--- config.mk ---
export PLATFORM = ihp-sg13g2
export DESIGN_NAME = pipeline_mem_arbiter
export DESIGN_NICKNAME = d
export VERILOG_FILES = /design/src/rtl/pipeline_mem_arb_pkg.sv /design/src/rtl/pipeline_mem_arb_pick.sv /design/src/rtl/pipeline_mem_arbiter.sv
export SDC_FILE = /design/constraint.sdc
export NUM_CORES = 1
export LEC_CHECK = 0
export ABC_AREA = 1
export BUFFER_PORTS_ARGS = -buffer_cell sg13g2_buf_2
export CAP_MARGIN = 40
export CELL_PAD_IN_SITES_DETAIL_PLACEMENT = 1
export CELL_PAD_IN_SITES_GLOBAL_PLACEMENT = 1
export CORE_MARGIN = 30
export CORE_UTILIZATION = 41
export CTS_CLUSTER_SIZE = 6
export DETAILED_ROUTE_END_ITERATION = 8
export PLACE_DENSITY_LB_ADDON = 0.05
export SLEW_MARGIN = 20
export SYNTH_ARGS = -nofsm -noshare
export SYNTH_HDL_FRONTEND = slang
export SYNTH_SLANG_ARGS = --single-unit
--- constraint.sdc ---
create_clock -name clk -period 1.65 [get_ports clk]
set_input_delay 0.2475 -clock clk [delete_from_list [all_inputs] [get_ports clk]]
set_output_delay 0.2475 -clock clk [all_outputs]
set_load 0.02 [all_outputs]
--- src/rtl/pipeline_mem_arb_pkg.sv ---
// Shared types and constants for the pipeline memory arbiter.
// Holds the arbiter state enum, the grant payload, the control-field
// widths and encodings, and a helper that flags a no-op data request.
package pipeline_mem_arb_pkg;

    localparam int unsigned RD_CTRL_W = 3;
    localparam int unsigned WR_CTRL_W = 2;

    localparam logic [RD_CTRL_W-1:0] RD_NONE    = 3'b000;
    localparam logic [WR_CTRL_W-1:0] WR_NONE    = 2'b00;
    // Word-read encoding used for every instruction fetch.
    localparam logic [RD_CTRL_W-1:0] IF_RD_CTRL = 3'b010;

    typedef enum logic [1:0] {
        IDLE    = 2'd0,
        BUSY_IF = 2'd1,
        BUSY_DM = 2'd2,
        NOP_DM  = 2'd3
    } arb_state_e;

    // One-hot grant: at most one field set.
    typedef struct packed {
        logic dm;
        logic fetch;
    } grant_t;

    // A data request with neither load nor store needs no memory command.
    function automatic logic is_dm_nop(input logic [RD_CTRL_W-1:0] rd_ctrl,
                                       input logic [WR_CTRL_W-1:0] wr_ctrl);
        return (rd_ctrl == RD_NONE) && (wr_ctrl == WR_NONE);
    endfunction

endpackage

--- src/rtl/pipeline_mem_arb_pick.sv ---
// Grant selection between the fetch and data ports.
// Ports:
//   req_if_i   - fetch port is eligible this cycle
//   req_dm_i   - data port is eligible this cycle
//   last_dm_i  - 1 when the data port received the most recent grant
//   grant_c_o  - combinational one-hot grant
// On a tie the port not granted last wins; tying last_dm_i low gives
// fixed data-port priority.
module pipeline_mem_arb_pick
    import pipeline_mem_arb_pkg::*;
(
    input  logic   req_if_i,
    input  logic   req_dm_i,
    input  logic   last_dm_i,
    output grant_t grant_c_o
);

    always_comb begin
        grant_c_o = '0;
        if (req_if_i && req_dm_i) begin
            grant_c_o.dm    = ~last_dm_i;
            grant_c_o.fetch = last_dm_i;
        end else begin
            grant_c_o.dm    = req_dm_i;
            grant_c_o.fetch = req_if_i;
        end
    end

endmodule

--- src/rtl/pipeline_mem_arbiter.sv ---
// Arbitrates a single shared memory between the instruction-fetch port and
// the data (MEM stage) port of a pipeline.
// Ports:
//   clk, reset                 - clock, asynchronous active-low reset
//   if_req/if_addr             - fetch request (held until if_ack)
//   if_rdata/if_ack            - fetch data and one-cycle completion pulse
//   dm_req/dm_addr/dm_wdata    - data request, address, store data
//   dm_rd_ctrl/dm_wr_ctrl      - load / store control (0 = none)
//   dm_rdata/dm_ack            - load data and one-cycle completion pulse
//   stall                      - combinational pipeline freeze request
//   mem_valid/mem_ready        - command handshake to shared memory
//   mem_addr/mem_din           - command address and store data
//   mem_rd_ctrl/mem_wr_ctrl    - command controls
//   mem_dout                   - memory read data (valid with mem_ready)
// Build option: define MEM_ARB_RR_EN for round-robin arbitration; otherwise
// the data port has fixed priority and no grant pointer is built.
module pipeline_mem_arbiter
    import pipeline_mem_arb_pkg::*;
#(
    parameter int unsigned ADDR_W = 64,
    parameter int unsigned DATA_W = 64
) (
    input  logic                 clk,
    input  logic                 reset,
    input  logic                 if_req,
    input  logic [ADDR_W-1:0]    if_addr,
    output logic [DATA_W-1:0]    if_rdata,
    output logic                 if_ack,
    input  logic                 dm_req,
    input  logic [ADDR_W-1:0]    dm_addr,
    input  logic [DATA_W-1:0]    dm_wdata,
    input  logic [RD_CTRL_W-1:0] dm_rd_ctrl,
    input  logic [WR_CTRL_W-1:0] dm_wr_ctrl,
    output logic [DATA_W-1:0]    dm_rdata,
    output logic                 dm_ack,
    output logic                 stall,
    output logic                 mem_valid,
    input  logic                 mem_ready,
    output logic [ADDR_W-1:0]    mem_addr,
    output logic [DATA_W-1:0]    mem_din,
    output logic [RD_CTRL_W-1:0] mem_rd_ctrl,
    output logic [WR_CTRL_W-1:0] mem_wr_ctrl,
    input  logic [DATA_W-1:0]    mem_dout
);

    arb_state_e           state_q,       state_d;
    logic                 mem_valid_q,   mem_valid_d;
    logic [ADDR_W-1:0]    mem_addr_q,    mem_addr_d;
    logic [DATA_W-1:0]    mem_din_q,     mem_din_d;
    logic [RD_CTRL_W-1:0] mem_rd_ctrl_q, mem_rd_ctrl_d;
    logic [WR_CTRL_W-1:0] mem_wr_ctrl_q, mem_wr_ctrl_d;
    logic                 if_ack_q,      if_ack_d;
    logic                 dm_ack_q,      dm_ack_d;
    logic [DATA_W-1:0]    if_rdata_q,    if_rdata_d;
    logic [DATA_W-1:0]    dm_rdata_q,    dm_rdata_d;

    logic   in_idle;
    logic   elig_if;
    logic   elig_dm;
    logic   last_dm;
    grant_t grant;

    // A port whose ack is showing still has its old req high; skip it.
    assign in_idle = (state_q == IDLE);
    assign elig_if = in_idle & if_req & ~if_ack_q;
    assign elig_dm = in_idle & dm_req & ~dm_ack_q;

    pipeline_mem_arb_pick u_pick (
        .req_if_i  (elig_if),
        .req_dm_i  (elig_dm),
        .last_dm_i (last_dm),
        .grant_c_o (grant)
    );

`ifdef MEM_ARB_RR_EN
    logic last_dm_q, last_dm_d;

    // Grant pointer: remembers which port was granted most recently.
    always_comb begin
        last_dm_d = last_dm_q;
        if (grant.dm) begin
            last_dm_d = 1'b1;
        end else if (grant.fetch) begin
            last_dm_d = 1'b0;
        end
    end

    always_ff @(posedge clk or negedge reset) begin
        if (!reset) begin
            last_dm_q <= 1'b0;
        end else begin
            last_dm_q <= last_dm_d;
        end
    end

    assign last_dm = last_dm_q;
`else
    // Pretending the fetch port was granted last makes the data port win ties.
    assign last_dm = 1'b0;
`endif

    // Next-state, command and completion logic.
    always_comb begin
        state_d       = state_q;
        mem_valid_d   = mem_valid_q;
        mem_addr_d    = mem_addr_q;
        mem_din_d     = mem_din_q;
        mem_rd_ctrl_d = mem_rd_ctrl_q;
        mem_wr_ctrl_d = mem_wr_ctrl_q;
        if_ack_d      = 1'b0;
        dm_ack_d      = 1'b0;
        if_rdata_d    = if_rdata_q;
        dm_rdata_d    = dm_rdata_q;

        case (state_q)
            IDLE: begin
                if (grant.dm) begin
                    if (is_dm_nop(dm_rd_ctrl, dm_wr_ctrl)) begin
                        // Nothing to send to memory; acknowledge straight away.
                        state_d  = NOP_DM;
                        dm_ack_d = 1'b1;
                    end else begin
                        state_d       = BUSY_DM;
                        mem_valid_d   = 1'b1;
                        mem_addr_d    = dm_addr;
                        mem_din_d     = dm_wdata;
                        mem_rd_ctrl_d = dm_rd_ctrl;
                        mem_wr_ctrl_d = dm_wr_ctrl;
                    end
                end else if (grant.fetch) begin
                    state_d       = BUSY_IF;
                    mem_valid_d   = 1'b1;
                    mem_addr_d    = if_addr;
                    mem_din_d     = '0;
                    mem_rd_ctrl_d = IF_RD_CTRL;
                    mem_wr_ctrl_d = WR_NONE;
                end
            end
            BUSY_IF: begin
                if (mem_ready) begin
                    state_d     = IDLE;
                    mem_valid_d = 1'b0;
                    if_ack_d    = 1'b1;
                    if_rdata_d  = mem_dout;
                end
            end
            BUSY_DM: begin
                if (mem_ready) begin
                    state_d     = IDLE;
                    mem_valid_d = 1'b0;
                    dm_ack_d    = 1'b1;
                    // Stores leave the last load result in place.
                    if (mem_rd_ctrl_q != RD_NONE) begin
                        dm_rdata_d = mem_dout;
                    end
                end
            end
            NOP_DM: begin
                state_d = IDLE;
            end
            default: begin
                state_d = IDLE;
            end
        endcase
    end

    // State and output registers.
    always_ff @(posedge clk or negedge reset) begin
        if (!reset) begin
            state_q       <= IDLE;
            mem_valid_q   <= 1'b0;
            mem_addr_q    <= '0;
            mem_din_q     <= '0;
            mem_rd_ctrl_q <= RD_NONE;
            mem_wr_ctrl_q <= WR_NONE;
            if_ack_q      <= 1'b0;
            dm_ack_q      <= 1'b0;
            if_rdata_q    <= '0;
            dm_rdata_q    <= '0;
        end else begin
            state_q       <= state_d;
            mem_valid_q   <= mem_valid_d;
            mem_addr_q    <= mem_addr_d;
            mem_din_q     <= mem_din_d;
            mem_rd_ctrl_q <= mem_rd_ctrl_d;
            mem_wr_ctrl_q <= mem_wr_ctrl_d;
            if_ack_q      <= if_ack_d;
            dm_ack_q      <= dm_ack_d;
            if_rdata_q    <= if_rdata_d;
            dm_rdata_q    <= dm_rdata_d;
        end
    end

    assign mem_valid   = mem_valid_q;
    assign mem_addr    = mem_addr_q;
    assign mem_din     = mem_din_q;
    assign mem_rd_ctrl = mem_rd_ctrl_q;
    assign mem_wr_ctrl = mem_wr_ctrl_q;
    assign if_ack      = if_ack_q;
    assign dm_ack      = dm_ack_q;
    assign if_rdata    = if_rdata_q;
    assign dm_rdata    = dm_rdata_q;

    // Freeze the pipeline while any request is still outstanding.
    assign stall = (if_req & ~if_ack_q) | (dm_req & ~dm_ack_q);

endmodule
--- ihp-sg13g2_excerpts/config.mk ---
# Some lines of ihp-sg13g2/config.mk
# The design's config.mk overrides what is set with ?=.
export DONT_USE_CELLS += \
sg13g2_lgcp_1 \
sg13g2_sighold \
sg13g2_slgcp_1 \
sg13g2_dfrbp_2
export IO_PLACER_V ?= Metal2
export IO_PLACER_H ?= Metal3
export MIN_ROUTING_LAYER    ?= Metal2
export MAX_ROUTING_LAYER    ?= Metal5
--- ihp-sg13g2_excerpts/tech.lef ---
# Some lines of ihp-sg13g2/lef/sg13g2_tech.lef
LAYER Metal1
  TYPE ROUTING ;
  DIRECTION HORIZONTAL ;
  PITCH 0.42 ;
  WIDTH 0.16 ;
END Metal1
LAYER Metal2
  TYPE ROUTING ;
  DIRECTION VERTICAL ;
  PITCH 0.48 ;
  WIDTH 0.20 ;
END Metal2
LAYER Metal3
  TYPE ROUTING ;
  DIRECTION HORIZONTAL ;
  PITCH 0.42 ;
  WIDTH 0.20 ;
END Metal3
LAYER Metal4
  TYPE ROUTING ;
  DIRECTION VERTICAL ;
  PITCH 0.48 ;
  WIDTH 0.20 ;
END Metal4
LAYER Metal5
  TYPE ROUTING ;
  DIRECTION HORIZONTAL ;
  PITCH 0.42 ;
  WIDTH 0.20 ;
END Metal5
# Some lines of ihp-sg13g2/lef/sg13g2_stdcell.lef
SITE CoreSite
  CLASS CORE ;
  SIZE 0.48 BY 3.78 ;
END CoreSite
--- ihp-sg13g2_excerpts/setRC.tcl ---
# Some lines of ihp-sg13g2/setRC.tcl
# kohm/um and pF/um, for estimates until the routed wires are extracted.
set_layer_rc -layer Metal2 -resistance 2.53519E-03 -capacitance 1.69121E-04
set_layer_rc -layer Metal3 -resistance 1.54329E-03 -capacitance 1.82832E-04
set_layer_rc -layer Metal4 -resistance 6.31424E-04 -capacitance 1.66454E-04
set_layer_rc -layer Metal5 -resistance 6.84051E-04 -capacitance 8.57431E-05
set_wire_rc -signal -resistance 2.07259E-03 -capacitance 1.73072E-04
set_wire_rc -clock -resistance 2.48603E-03 -capacitance 1.44812E-04
--- ihp-sg13g2_excerpts/cells.lib ---
/* An excerpt, not the whole library; the values are those that the flow read. Cells: for some kinds
   of gate, the type with the most total area after synthesis of the first run. Some cells of the
   worst setup path after synthesis of the first run are included. Delay tables are given for some
   arcs of that path, cut to the rows and columns near its slews and loads. Other cells, attributes
   and tables are omitted. */
/* ihp-sg13g2/lib/sg13g2_stdcell_typ_1p20V_25C.lib */
library (sg13g2_stdcell_typ_1p20V_25C) {
  delay_model : table_lookup;
  capacitive_load_unit (1,pf);
  leakage_power_unit : "1pW";
  time_unit : "1ns";
  voltage_unit : "1V";
  nom_temperature : 25;
  nom_voltage : 1.2;
  operating_conditions (sg13g2_stdcell_typ_1p20V_25C) {
    process : 1;
    temperature : 25;
    voltage : 1.2;
  }
  lu_table_template (TIMING_DELAY_7x7ds1) {
    variable_1 : input_net_transition;
    variable_2 : total_output_net_capacitance;
  }
  cell (sg13g2_buf_16) {
    area : 45.36;
    pin (X) {
      direction : "output";
      function : "A";
      max_capacitance : 4.8;
      timing () {
        related_pin : "A";
        timing_sense : positive_unate;
        timing_type : combinational;
        cell_fall (TIMING_DELAY_7x7ds1) {
          index_1 ("0.0186, 0.0966, 0.174");
          index_2 ("0.001, 0.3744");
          values ( \
            "0.0631229, 0.12956", \
            "0.100157, 0.167888", \
            "0.124746, 0.194519" \
          );
        }
      }
    }
    pin (A) {
      direction : "input";
      capacitance : 0.0170499;
    }
  }
  cell (sg13g2_dfrbpq_1) {
    area : 48.9888;
    cell_leakage_power : 510.516;
    pin (Q) {
      direction : "output";
      function : "IQ";
      max_capacitance : 0.3;
      timing () {
        related_pin : "CLK";
        timing_sense : non_unate;
        timing_type : rising_edge;
        cell_fall (TIMING_DELAY_7x7ds1) {
          index_1 ("0.0186, 0.0966");
          index_2 ("0.0234, 0.039");
          values ( \
            "0.209118, 0.243731", \
            "0.246853, 0.281603" \
          );
        }
      }
    }
    pin (CLK) {
      direction : "input";
      capacitance : 0.00276968;
    }
    pin (D) {
      direction : "input";
      capacitance : 0.00141962;
    }
    pin (RESET_B) {
      direction : "input";
      capacitance : 0.00508666;
    }
    ff (IQ,IQN) {
      clear : "RESET_B'";
      clocked_on : "CLK";
      next_state : "D";
    }
  }
  cell (sg13g2_inv_1) {
    area : 5.4432;
    cell_leakage_power : 63.0032;
    pin (Y) {
      direction : "output";
      function : "!(A)";
      max_capacitance : 0.3;
      timing () {
        related_pin : "A";
        timing_sense : negative_unate;
        timing_type : combinational;
        cell_rise (TIMING_DELAY_7x7ds1) {
          index_1 ("0.0186, 0.0966");
          index_2 ("0.001, 0.0234");
          values ( \
            "0.0205647, 0.0848969", \
            "0.0398334, 0.127379" \
          );
        }
      }
    }
    pin (A) {
      direction : "input";
      capacitance : 0.00286745;
    }
  }
  cell (sg13g2_nand2_1) {
    area : 7.2576;
    cell_leakage_power : 81.2456;
    pin (Y) {
      direction : "output";
      function : "!(A*B)";
      max_capacitance : 0.3;
      timing () {
        related_pin : "A";
        timing_sense : negative_unate;
        timing_type : combinational;
        cell_rise (TIMING_DELAY_7x7ds1) {
          index_1 ("0.0186, 0.0966, 0.174");
          index_2 ("0.0234, 0.039, 0.0648");
          values ( \
            "0.0868603, 0.130096, 0.20142", \
            "0.129513, 0.174291, 0.246105", \
            "0.163308, 0.213434, 0.287968" \
          );
        }
        cell_fall (TIMING_DELAY_7x7ds1) {
          index_1 ("0.0186, 0.0966");
          index_2 ("0.001, 0.0234, 0.039");
          values ( \
            "0.0301493, 0.124142, 0.187883", \
            "0.0529312, 0.165599, 0.230177" \
          );
        }
      }
    }
    pin (A) {
      direction : "input";
      capacitance : 0.00288593;
    }
    pin (B) {
      direction : "input";
      capacitance : 0.00297812;
    }
  }
  cell (sg13g2_nor2b_1) {
    area : 9.072;
    cell_leakage_power : 130.258;
    pin (Y) {
      direction : "output";
      function : "!(A+!B_N)";
      max_capacitance : 0.3;
    }
    pin (A) {
      direction : "input";
      capacitance : 0.00292348;
    }
    pin (B_N) {
      direction : "input";
      capacitance : 0.00226593;
    }
  }
  cell (sg13g2_o21ai_1) {
    area : 9.072;
    cell_leakage_power : 126.64;
    pin (Y) {
      direction : "output";
      function : "!((A1+A2)*B1)";
      max_capacitance : 0.3;
    }
    pin (A1) {
      direction : "input";
      capacitance : 0.00337155;
    }
    pin (A2) {
      direction : "input";
      capacitance : 0.0033406;
    }
    pin (B1) {
      direction : "input";
      capacitance : 0.00320963;
    }
  }
}
The excerpt's cells in the synthesized netlist of the first run
{"lib_cell": "dfrbpq_1", "n": 266, "total_area_um2": 13031.0}
{"lib_cell": "nand2_1", "n": 467, "total_area_um2": 3389.3}
{"lib_cell": "o21ai_1", "n": 129, "total_area_um2": 1170.3}
{"lib_cell": "inv_1", "n": 137, "total_area_um2": 745.7}
{"lib_cell": "nor2b_1", "n": 66, "total_area_um2": 598.8}
{"lib_cell": "buf_16", "n": 8, "total_area_um2": 362.9}
{"lib_cell": "types not in the excerpt (14)", "n": 288, "total_area_um2": 2712.5}
{"lib_cell": "total", "n": 1361, "total_area_um2": 22010.5}

Slew, load and delay along the worst setup path after synthesis of the first run
No wires, ideal clock.
{"block": "synth_launch", "path_type": "register to register", "launch_clock_arrival_ns": 0.0000}
{"lib_cell": "dfrbpq_1", "arc": "CLK->Q", "edges": "rise->fall", "input_slew_ns": 0.0000, "fanout": 3, "load_cap_pF": 0.0281, "arc_delay_ns": 0.2104}
{"lib_cell": "nand2b_1", "arc": "A_N->Y", "edges": "fall->fall", "input_slew_ns": 0.0926, "fanout": 1, "load_cap_pF": 0.0028, "arc_delay_ns": 0.1011}
{"lib_cell": "nand2_1", "arc": "A->Y", "edges": "fall->rise", "input_slew_ns": 0.0343, "fanout": 2, "load_cap_pF": 0.0257, "arc_delay_ns": 0.1018}
{"lib_cell": "nand2_2", "arc": "A->Y", "edges": "rise->fall", "input_slew_ns": 0.1174, "fanout": 3, "load_cap_pF": 0.0115, "arc_delay_ns": 0.0811}
{"lib_cell": "inv_1", "arc": "A->Y", "edges": "fall->rise", "input_slew_ns": 0.0623, "fanout": 3, "load_cap_pF": 0.0120, "arc_delay_ns": 0.0692}
{"lib_cell": "nand2_2", "arc": "B->Y", "edges": "rise->fall", "input_slew_ns": 0.0632, "fanout": 1, "load_cap_pF": 0.0084, "arc_delay_ns": 0.0645}
{"lib_cell": "buf_8", "arc": "A->X", "edges": "fall->fall", "input_slew_ns": 0.0414, "fanout": 7, "load_cap_pF": 0.0380, "arc_delay_ns": 0.0870}
{"lib_cell": "buf_16", "arc": "A->X", "edges": "fall->fall", "input_slew_ns": 0.0304, "fanout": 10, "load_cap_pF": 0.1259, "arc_delay_ns": 0.0910}
{"lib_cell": "buf_16", "arc": "A->X", "edges": "fall->fall", "input_slew_ns": 0.0395, "fanout": 10, "load_cap_pF": 0.0550, "arc_delay_ns": 0.0827}
{"lib_cell": "nand2_2", "arc": "A->Y", "edges": "fall->rise", "input_slew_ns": 0.0268, "fanout": 1, "load_cap_pF": 0.0029, "arc_delay_ns": 0.0253}
{"lib_cell": "nand2_1", "arc": "A->Y", "edges": "rise->fall", "input_slew_ns": 0.0326, "fanout": 1, "load_cap_pF": 0.0014, "arc_delay_ns": 0.0361}
{"block": "synth_path_end", "t_arrival_ns": 0.9505, "required_time_ns": 1.5308, "slack_ns": 0.5803}

==> results of run 1 <==
[state kept, by name, summed over array words and instances (netlist names)]
signal	count
dm_rdata	64
mem_addr	64
mem_wr_ctrl	2
dm_ack	1
mem_din	64
if_ack	1
mem_rd_ctrl	3
if_rdata	64
mem_valid	1
state_q	2
[per-layer routing]
layer   global-route usage  up-vias
Metal1                   -     5797
Metal5                   0        -
Metal3               0.167      122
Metal4             0.00196        0
Metal2               0.244     5220
[stage by stage]
stage               hold WS (ns)  setup slack, ns  power, µW
floorplan                  0.320            0.580      19100
global placement           0.275            0.185      23000
detailed placement         0.277            0.138      23300
CTS                       0.0594            0.212      30000
global route              0.0675           0.0538      31200
finish                    0.0913            0.239      29800
[cell families after synthesis]
logic type             after synthesis
flip-flops                         266
buffers and inverters              216
AO/OA/AOI/OAI                      193
AND/OR/NAND/NOR                    685
XOR/XNOR                             1
[layout by cell type (no fill, tap or decap)]
master    instances
a21oi_1          64
buf_1           174
buf_16           49
buf_2           545
buf_4             2
buf_8            13
dfrbpq_1        266
inv_1           137
inv_4             1
nand2_1         467
nand2_2          73
nand2b_1          3
nand3_1           1
nand3b_1          1
nor2_1           68
nor2_2            4
nor2b_1          66
nor3_1            1
nor3_2            1
o21ai_1         129
xor2_1            1
[critical path, stage by stage, from the launching register on]
cell	delay [ns]
dfrbpq_1	0.22
nor2_2	0.11
nand2_1	0.14
buf_1	0.21
buf_1	0.21
buf_1	0.18
nor2b_1	0.09
nand2_1	0.08
nand2_1	0.05
[worst max-delay path by stage]
stage / startpoint / end / slack, ns / depth (start not counted)
3_3_place_gp: dm_req / mem_addr[20]$_DFFE_PN0P_ / 0.18 / 11
3_5_place_dp: dm_req / mem_din[22]$_DFFE_PN0P_ / 0.14 / 10
6_report: state_q[1]$_DFFE_PN0P_ / mem_din[22]$_DFFE_PN0P_ / 0.24 / 8
5_1_grt: state_q[1]$_DFFE_PN0P_ / mem_din[22]$_DFFE_PN0P_ / 0.05 / 8
4_1_cts: state_q[1]$_DFFE_PN0P_ / mem_din[22]$_DFFE_PN0P_ / 0.21 / 8
2_1_floorplan: dm_ack$_DFF_PN0_ / mem_addr[0]$_DFFE_PN0P_ / 0.58 / 10
[final cells by class]
cell class / count / area share
multi-input cells: 879 / 0.241
inverters: 137 / 0.0251
flip-flops and latches: 266 / 0.439
clock inverters: 1 / 0.000366
repair buffers: 726 / 0.215
clock buffers: 57 / 0.0804
[power groups by stage]
stage / clock, µW / combinational (µW) / sequential, µW
2_1_floorplan: 0 / 3550 / 15500
3_3_place_gp: 0 / 9060 / 14000
3_5_place_dp: 0 / 9210 / 14000
4_1_cts: 6760 / 9240 / 14000
5_1_grt: 7010 / 9960 / 14200
6_report: 6700 / 9080 / 14000
==> metrics.csv, run 1 <==
stage,metric,value,unit
setup_path,"reg-to-reg slack, setup",0.24,ns
place,Cells after DPL,2008,
sta,Fmax achieved,709,MHz
finish,Fill cells,3670,
finish,Area growth syn-to-layout,35.0,%
drt,Metal4 Wirelength,1130,µm
yosys,ys flop type,dfrbpq_1,
drt,routed via count,11100,
yosys,Compound-Gate Fraction of Synth Area,0.0795,
job,max-cap check violation count,0,
place,routability cong.,0.627,
clock_network,post-CTS setup buffer count,0,
setup_path,critical path capture point type,flop,
floorplanning,std cell rows,61,
min_path,Hold WC Path Type,input port to flop,
grt,initial antenna violation count,0,
min_path,hold worst-path end,state_q[1]$_DFFE_PN0P_,
grt,global-route wire length before repair,95500,µm
floorplanning,Core Region,0.0533,mm²
power,Peak VDD IR,57.3,mV
yosys,"flops & latches, synth",266,
setup_path,worst endpoint required time,1.85,ns
place,Final HPWL DP,57900,µm
finish,ANT cells,0,
floorplanning,die footprint,0.0851,mm²
setup_path,reg2reg end,mem_din[22]$_DFFE_PN0P_,
setup_path,reg2reg start,state_q[1]$_DFFE_PN0P_,
finish,Final Util,0.557,
yosys,post-synthesis xor/xnor area fraction,0.000659,
clock_network,H-tree depth,3,
sta,relative slew slack,0.899,
drt,Vias/cell,5.39,
place,Area after DPL,0.0273,mm²
drt,Residual DRC,0,
yosys,Commonest cells post-synth,"467 x nand2_1, 266 x dfrbpq_1, 137 x inv_1",
drt,drt initial violations,447,
drt,Routed Antenna Nets,0,
sta,setup TNS,0,ns
power,sw frac,0.303,
floorplanning,# IOs,531,
yosys,most common cell in the netlist,nand2_1,
sta,RSZ-0062 raised after global routing,no,
yosys,Post-Syn Nets,1627,
yosys,combinational family with the most area after synthesis,simple AND/OR/NAND/NOR gates,
setup_path,Crit Path Class,flop to flop,
sta,Fin Clk Skew,0.00875,ns
min_path,hold path depth,2,
drt,1st-pass router iterations,4,
finish,Non-Filler Instances,2066,
clock_network,worst skew pair latency,0.32,ns
drt,routed len/inst,33.0,µm
finish,register area,0.0130,mm²
power,clock share of power,0.225,
clock_network,CTS tree,built,
clock_network,Clock Pin Slew Worst Setup and Hold Paths,0.02,ns
sta,max-fanout violation count,0,
grt,number of global-route vias before repair,11900,
sta,Setup-failing EPs final,0,
drt,highest metal used,Metal4,
setup_path,WP data arrival,1.61,ns
finish,final net count,2330,
clock_network,hold-fix buffer count after cts,0,
yosys,post-synthesis mux area share,0,
power,pwr dens,1000,mW/mm²
power,sw power,9020,µW
setup_path,Reg2Reg Depth,8,
sta,final hold viol count,0,
setup_path,CP Launch Type,flop,
power,Leak,1.49,µW
floorplanning,starting density of the core,0.413,
clock_network,clk buf depth,3,
clock_network,CTS root buf,buf_8,
finish,fraction of layout cells with a size suffix above 1,0.333,
power,Reg power frac,0.470,
power,internal power,20800,µW
yosys,post-synth cell types,20,
yosys,YS warnings,1,
power,Logic pwr share,0.305,
min_path,worst hold start,mem_ready,
yosys,Post-Synthesis Cells,1361,
grt,grt ovf,0,
clock_network,CTS resizes,0,
yosys,largest cells by area after synthesis,"dfrbpq_1 59%, nand2_1 15%, o21ai_1 5.3%",
sta,Final Critical Period,1.41,ns
grt,pin count of the biggest net entering global routing,9,
sta,max-slew violations,0,
drt,Detailed Route WL,68200,µm
grt,all-layer global routing usage,0.101,
yosys,Yosys top cell area share,0.592,
floorplanning,Die Y,292,µm
sta,worst slew pin tran,0.254,ns
yosys,Mapped Area,0.0220,mm²
outcome,run status,completed,
drt,Metal2 wire length,35800,µm
yosys,post-synthesis sequential area ratio,0.592,
place,Port Buf Inserts,530,
yosys,leading area contributor after synthesis,dfrbpq_1,
finish,post-route cell area,0.0297,mm²
finish,area of the multi-input gates,0.00716,mm²
clock_network,CTS Buf Count,54,
floorplanning,Die X,292,µm
floorplanning,TAP cells,0,
clock_network,Clock Sink Count,266,
sta,final cycle utilization of the critical path,0.855,
setup_path,Critical Path Fanout Max,8,
yosys,Simple-Gate Fraction of Synth Area,0.245,
yosys,Synth Area per Inst,16.2,µm²
drt,Metal3 wire len,31200,µm
Power figures use the tool's default switching activity.
==> run 2: changes to the inputs <==
--- a/config.mk
+++ b/config.mk
@@ -8,7 +8,7 @@
 export ABC_AREA = 1
 export BUFFER_PORTS_ARGS = -buffer_cell sg13g2_buf_2
 export CAP_MARGIN = 40
-export CELL_PAD_IN_SITES_DETAIL_PLACEMENT = 1
+export CELL_PAD_IN_SITES_DETAIL_PLACEMENT = 0
 export CELL_PAD_IN_SITES_GLOBAL_PLACEMENT = 1
 export CORE_MARGIN = 30
 export CORE_UTILIZATION = 41
==> run 2 against run 1 <==
Register-to-register slack gained 0.06 ns. Critical path type unchanged. Wire length shrank 5.0%. Core utilization is the same. Non-clock buffer count is the same. Sequential share of layout area is the same. Largest power group unchanged.
==> metrics.csv, run 2 (same netlist as run 1, synthesis figures left out) <==
stage,metric,value,unit,change
grt,pin count of the biggest net entering global routing,9,,unchanged
power,Logic pwr share,0.303,,-0.002
floorplanning,TAP cells,0,,unchanged
finish,fraction of layout cells with a size suffix above 1,0.333,,unchanged
power,sw frac,0.299,,-0.00349
finish,most frequent cells in the layout,"545 x buf_2, 467 x nand2_1, 266 x dfrbpq_1, 174 x buf_1, 137 x inv_1",,
floorplanning,# IOs,531,,unchanged
drt,drt initial violations,515,,+15%
clock_network,hold-fix buffer count after cts,0,,unchanged
power,Leak,1.66,µW,+12%
floorplanning,std cell rows,61,,unchanged
min_path,hold worst-path end,state_q[1]$_DFFE_PN0P_,,
grt,grt ovf,0,,unchanged
sta,Fmax achieved,740,MHz,+4.4%
finish,"commonest non-fill, non-tap cell in the layout",buf_2,,
sta,worst slew pin tran,0.256,ns,+0.00222 ns
sta,relative slew slack,0.898,,about the same
floorplanning,Die X,292,µm,unchanged
clock_network,post-CTS setup buffer count,0,,unchanged
floorplanning,Die Y,292,µm,unchanged
finish,Fill cells,3086,,-16%
clock_network,clk buf depth,3,,unchanged
clock_network,Clock Sink Count,266,,unchanged
setup_path,reg2reg start,state_q[1]$_DFFE_PN0P_,,
finish,Area growth syn-to-layout,35.0,%,unchanged
setup_path,Reg2Reg Depth,10,,+2
power,clock share of power,0.226,,about the same
finish,Non-Filler Instances,2066,,unchanged
power,Peak VDD IR,20.4,mV,-64%
clock_network,CTS tree,built,,
grt,number of global-route vias before repair,11300,,-4.6%
power,Reg power frac,0.471,,about the same
grt,global-route wire length before repair,89700,µm,-6.1%
sta,setup TNS,0,ns,unchanged
clock_network,CTS root buf,buf_8,,
floorplanning,die footprint,0.0851,mm²,unchanged
finish,post-route cell area,0.0297,mm²,unchanged
floorplanning,starting density of the core,0.413,,unchanged
place,Port Buf Inserts,530,,unchanged
drt,Residual DRC,0,,unchanged
sta,final cycle utilization of the critical path,0.819,,-0.0360
grt,initial antenna violation count,0,,unchanged
power,sw power,8870,µW,-1.6%
setup_path,WP data arrival,1.55,ns,-0.06 ns
outcome,run status,completed,,
setup_path,Worst Setup SP,state_q[1]$_DFFE_PN0P_,,
drt,routed via count,10900,,-2.1%
setup_path,critical path capture point type,flop,,
finish,ANT cells,0,,unchanged
drt,Detailed Route WL,64800,µm,-5.0%
sta,final hold slack,0.0901,ns,-0.00119 ns
min_path,worst hold start,mem_ready,,
drt,Routed Antenna Nets,0,,unchanged
drt,Vias/cell,5.28,,-2.1%
clock_network,worst skew pair latency,0.32,ns,about the same
setup_path,CP Launch Type,flop,,
place,Cells after DPL,2008,,unchanged
power,pwr dens,997,mW/mm²,-0.50%
setup_path,reg2reg end,mem_addr[34]$_DFFE_PN0P_,,
grt,all-layer global routing usage,0.0961,,-0.00535
clock_network,H-tree depth,3,,unchanged
place,Area after DPL,0.0273,mm²,unchanged
place,Final HPWL DP,55300,µm,-4.6%
clock_network,CTS Buf Count,54,,unchanged
drt,1st-pass router iterations,4,,unchanged
setup_path,Crit Path Class,flop to flop,,
sta,RSZ-0062 raised after global routing,no,,
setup_path,worst endpoint required time,1.85,ns,about the same
setup_path,"reg-to-reg slack, setup",0.30,ns,+0.06 ns
setup_path,Critical Path Fanout Max,8,,unchanged
clock_network,Clock Pin Slew Worst Setup and Hold Paths,0.02,ns,about the same
power,internal power,20800,µW,about the same
finish,final net count,2330,,unchanged
job,max-cap check violation count,0,,unchanged
sta,final hold viol count,0,,unchanged
sta,max-fanout violation count,0,,unchanged
floorplanning,Core Region,0.0533,mm²,unchanged
sta,max-slew violations,0,,unchanged
place,routability cong.,0.627,,unchanged
sta,Setup-failing EPs final,0,,unchanged
sta,Final Critical Period,1.35,ns,-0.0594 ns
drt,routed len/inst,31.4,µm,-5.0%
sta,Fin Clk Skew,0.00649,ns,-0.00226 ns
min_path,Hold WC Path Type,input port to flop,,
clock_network,CTS resizes,0,,unchanged
min_path,hold path depth,2,,unchanged
==> run 2: cell counts in the layout (fill, tap and decap cells not counted) <==
Identical to the previous run, type by type.
==> run 2: power groups by stage <==
stage	clock (µW)	combinational [µW]	sequential, µW
detailed placement	0	9120	14000
finish	6700	8980	14000
global route	7000	9860	14200
floorplan	0	3550	15500
CTS	6760	9140	14000
global placement	0	9060	14000
==> run 2: critical path: stages, from the launching register on <==
cell	delay [ns]
dfrbpq_1	0.23
nor2_2	0.07
nand2_1	0.09
buf_2	0.16
buf_1	0.16
buf_1	0.13
buf_1	0.16
nand2_1	0.07
o21ai_1	0.05
nand2_1	0.07
nand2_1	0.04
==> run 2: how the worst max path moves through the flow <==
stage,endpoint,slack [ns],cells past startpoint
after detailed placement,mem_din[16]$_DFFE_PN0P_,0.17,10
after floorplan,mem_addr[0]$_DFFE_PN0P_,0.58,10
final,mem_addr[34]$_DFFE_PN0P_,0.30,10
after global routing,mem_addr[20]$_DFFE_PN0P_,0.11,9
after CTS,mem_din[16]$_DFFE_PN0P_,0.26,8
after global placement,mem_addr[20]$_DFFE_PN0P_,0.18,11
==> run 2: per-stage QoR <==
step | power, µW | worst slack, ns | util
after floorplan | 19100 | 0.580 | -
after global routing | 31100 | 0.112 | 0.557
after CTS | 29900 | 0.255 | 0.557
after detailed placement | 23100 | 0.169 | 0.512
final | 29600 | 0.299 | 0.557
after global placement | 23000 | 0.185 | 0.512
==> run 2: layout make-up <==
type / count / area (µm²) / area share
flip-flops and latches: 266 / 13000 / 0.439
multi-input cells: 879 / 7160 / 0.241
repair buffers: 726 / 6380 / 0.215
clock buffers: 57 / 2390 / 0.0804
inverters: 137 / 746 / 0.0251
clock inverters: 1 / 10.9 / 0.000366
==> run 2: per-layer routing <==
layer,part of all wire,up-vias,wire length [µm],global-route usage
Metal5,0.000093,-,6,0
Metal4,0.018,2,1160,0
Metal3,0.47,140,30600,0.163
Metal2,0.51,4971,33000,0.227
Metal1,-,5797,-,-
==> run 3: changes to the inputs <==
--- a/config.mk
+++ b/config.mk
@@ -11,7 +11,7 @@
 export CELL_PAD_IN_SITES_DETAIL_PLACEMENT = 0
 export CELL_PAD_IN_SITES_GLOBAL_PLACEMENT = 1
 export CORE_MARGIN = 30
-export CORE_UTILIZATION = 41
+export CORE_UTILIZATION = 38
 export CTS_CLUSTER_SIZE = 6
 export DETAILED_ROUTE_END_ITERATION = 8
 export PLACE_DENSITY_LB_ADDON = 0.05
==> constraint.sdc (replaced) <==
create_clock -name clk -period 1.39 [get_ports clk]
set_input_delay 0.2085 -clock clk [delete_from_list [all_inputs] [get_ports clk]]
set_output_delay 0.2085 -clock clk [all_outputs]
set_load 0.02 [all_outputs]
==> run 3 against run 2 <==
Die area rose by 6.2%. Sequential power rose by 19%. Flip-flop and latch count did not move. Non-clock buffer count rose by 3. Total power rose by 21%. First-iteration DRC count fell by 11%. Global-route usage fell by 0.32 points. Highest routed layer is now Metal4. Combinational power rose by 24%. Wire length rose by 2.9%. Critical endpoint is now mem_addr[35]$_DFFE_PN0P_. Clock skew barely moved.
==> metrics.csv, run 3 (same netlist as run 1, synthesis figures left out) <==
stage,metric,value,unit,change
outcome,run status,completed,,
setup_path,WP data arrival,1.47,ns,-0.08 ns
power,sw frac,0.299,,about the same
setup_path,CP Launch Type,flop,,
setup_path,Top delay family on crit path,buffers and inverters,,
clock_network,Clock Sink Count,266,,unchanged
finish,"commonest non-fill, non-tap cell in the layout",buf_2,,
floorplanning,TAP cells,0,,unchanged
sta,Fin Clk Skew,0.00697,ns,+0.000480 ns
drt,Metal3 wire len,32200,µm,+5.2%
clock_network,hold-fix buffer count after cts,0,,unchanged
min_path,Hold WC Path Type,input port to flop,,
sta,final hold viol count,0,,unchanged
grt,grt ovf,0,,unchanged
place,Area after DPL,0.0276,mm²,+1.2%
clock_network,CTS Buf Count,54,,unchanged
grt,global-route wire length before repair,92300,µm,+2.9%
drt,Routed Antenna Nets,0,,unchanged
floorplanning,Die Y,301,µm,+3.1%
finish,post-route cell area,0.0301,mm²,+1.2%
power,sw power,10700,µW,+21%
sta,max-slew violations,0,,unchanged
sta,max-fanout violation count,0,,unchanged
setup_path,worst endpoint required time,1.59,ns,-0.26 ns
clock_network,H-tree depth,3,,unchanged
setup_path,CP peak stage delay,0.21,ns,-0.02 ns
setup_path,critical path capture point type,flop,,
power,internal power,25000,µW,+21%
drt,Metal2 wire length,33500,µm,+1.5%
power,Peak VDD IR,52.6,mV,+160%
drt,1st-pass router iterations,4,,unchanged
clock_network,clk buf depth,3,,unchanged
setup_path,Worst Path Buf+Inv,5,,+1
drt,drt initial violations,460,,-11%
floorplanning,Core Region,0.0572,mm²,+7.1%
floorplanning,starting density of the core,0.385,,-0.0275
finish,most frequent cells in the layout,"569 x buf_2, 466 x nand2_1, 265 x dfrbpq_1, 137 x inv_1, 132 x buf_1",,
power,Logic pwr share,0.311,,+0.008
clock_network,CTS tree,built,,
power,Leak,1.89,µW,+13%
finish,fraction of layout cells with a size suffix above 1,0.356,,+0.0227
place,Port Buf Inserts,530,,unchanged
job,max-cap check violation count,0,,unchanged
power,clock share of power,0.223,,-0.003
clock_network,Clock Pin Slew Worst Setup and Hold Paths,0.02,ns,about the same
grt,number of global-route vias before repair,11900,,+4.5%
sta,relative slew slack,0.904,,+0.00592
setup_path,most used cell along the critical path,nand2_1,,
place,routability cong.,0.608,,-3.0%
finish,final net count,2333,,+0.13%
sta,final cycle utilization of the critical path,0.912,,+0.0934
setup_path,Crit Path Class,flop to flop,,
place,Final HPWL DP,56500,µm,+2.3%
finish,ANT cells,0,,unchanged
sta,setup TNS,0,ns,unchanged
finish,area of the multi-input gates,0.00717,mm²,+0.13%
finish,Area growth syn-to-layout,36.6,%,
drt,routed via count,10900,,-0.36%
floorplanning,# IOs,531,,unchanged
setup_path,CP max-delay cell,dfrbpq_2,,
floorplanning,die footprint,0.0904,mm²,+6.2%
drt,Metal4 Wirelength,938,µm,-19%
power,pwr dens,1190,mW/mm²,+19%
setup_path,"reg-to-reg slack, setup",0.12,ns,-0.18 ns
drt,Residual DRC,0,,unchanged
clock_network,post-CTS setup buffer count,0,,unchanged
grt,initial antenna violation count,0,,unchanged
power,Pwr Total,35700,µW,+21%
grt,pin count of the biggest net entering global routing,9,,unchanged
clock_network,CTS root buf,buf_8,,
power,Reg power frac,0.465,,-0.006
sta,worst slew pin tran,0.241,ns,-0.0148 ns
drt,routed len/inst,32.2,µm,+2.7%
finish,Fill cells,3361,,+8.9%
setup_path,critical path cell sequence,nor2_2 > nand2_2 > buf_8 > buf_2 > buf_8 > buf_2 > buf_1 > nand2_1 > o21ai_1 > nand2_1 > nand2_1,,
floorplanning,std cell rows,63,,+3.3%
grt,all-layer global routing usage,0.0928,,-0.00324
clock_network,worst skew pair latency,0.32,ns,about the same
sta,Final Critical Period,1.27,ns,-0.0832 ns
sta,Fmax achieved,789,MHz,+6.6%
drt,Vias/cell,5.25,,-0.50%
sta,Setup-failing EPs final,0,,unchanged
finish,register area,0.0130,mm²,about the same
setup_path,Critical Path Fanout Max,8,,unchanged
sta,RSZ-0062 raised after global routing,no,,
floorplanning,Die X,301,µm,+3.1%
drt,Detailed Route WL,66700,µm,+2.9%
run 3: cell count changes in the layout (fill, tap and decap cells not counted), moves of 8 or more:
cell and delta:
buf_8 +13, buf_2 +24, buf_1 -42, buf_4 +8
run 3: repair_timing:
action	4_1_cts	5_1_grt
gates cloned	0	0
setup endpoints to repair	3	31
resized for setup	1	3
pin swaps	0	1
run 3: cell type report:
| cell class | count | share of cell area |
|---|---|---|
| flip-flops and latches | 266 | 0.434 |
| multi-input cells | 879 | 0.238 |
| repair buffers | 729 | 0.223 |
| clock buffers | 57 | 0.0795 |
| inverters | 137 | 0.0248 |
| clock inverters | 1 | 0.000362 |
run 3: stage by stage:
stage	hold WS [ns]	setup WS [ns]	util	instances
2_1_floorplan	0.290	0.320	-	1361
3_3_place_gp	0.274	0.0866	0.484	2010
3_5_place_dp	0.277	-0.0635	0.484	2011
4_1_cts	0.0217	0.0264	0.526	2069
5_1_grt	0.0161	0.000453	0.526	2069
6_report	0.0499	0.122	0.526	2069
run 3: path summary, 6_finish.rpt:
check,start,endpoint,cells past startpoint
max,state_q[1]$_DFFE_PN0P_,mem_addr[35]$_DFFE_PN0P_,11
min,mem_ready,state_q[1]$_DFFE_PN0P_,2
max reg2reg,state_q[1]$_DFFE_PN0P_,mem_addr[35]$_DFFE_PN0P_,11
min reg2reg,mem_addr[62]$_DFFE_PN0P_,mem_addr[62]$_DFFE_PN0P_,2
max in group asynchronous,reset,if_rdata[37]$_DFFE_PN0P_,4
min in group asynchronous,reset,mem_din[52]$_DFFE_PN0P_,1
run 3: power groups by stage:
stage	sequential [µW]	combinational [µW]	clock, µW
2_1_floorplan	18400	4210	0
3_3_place_gp	16700	11300	0
3_5_place_dp	16700	11300	0
4_1_cts	16600	11300	8050
5_1_grt	16900	12200	8330
6_report	16600	11100	7970
run 3: metal layers:
metal,track usage,up-vias,share of wire
Metal5,0,-,0
Metal4,0,0,0.014
Metal3,0.163,102,0.48
Metal2,0.213,4983,0.50
Metal1,-,5786,-
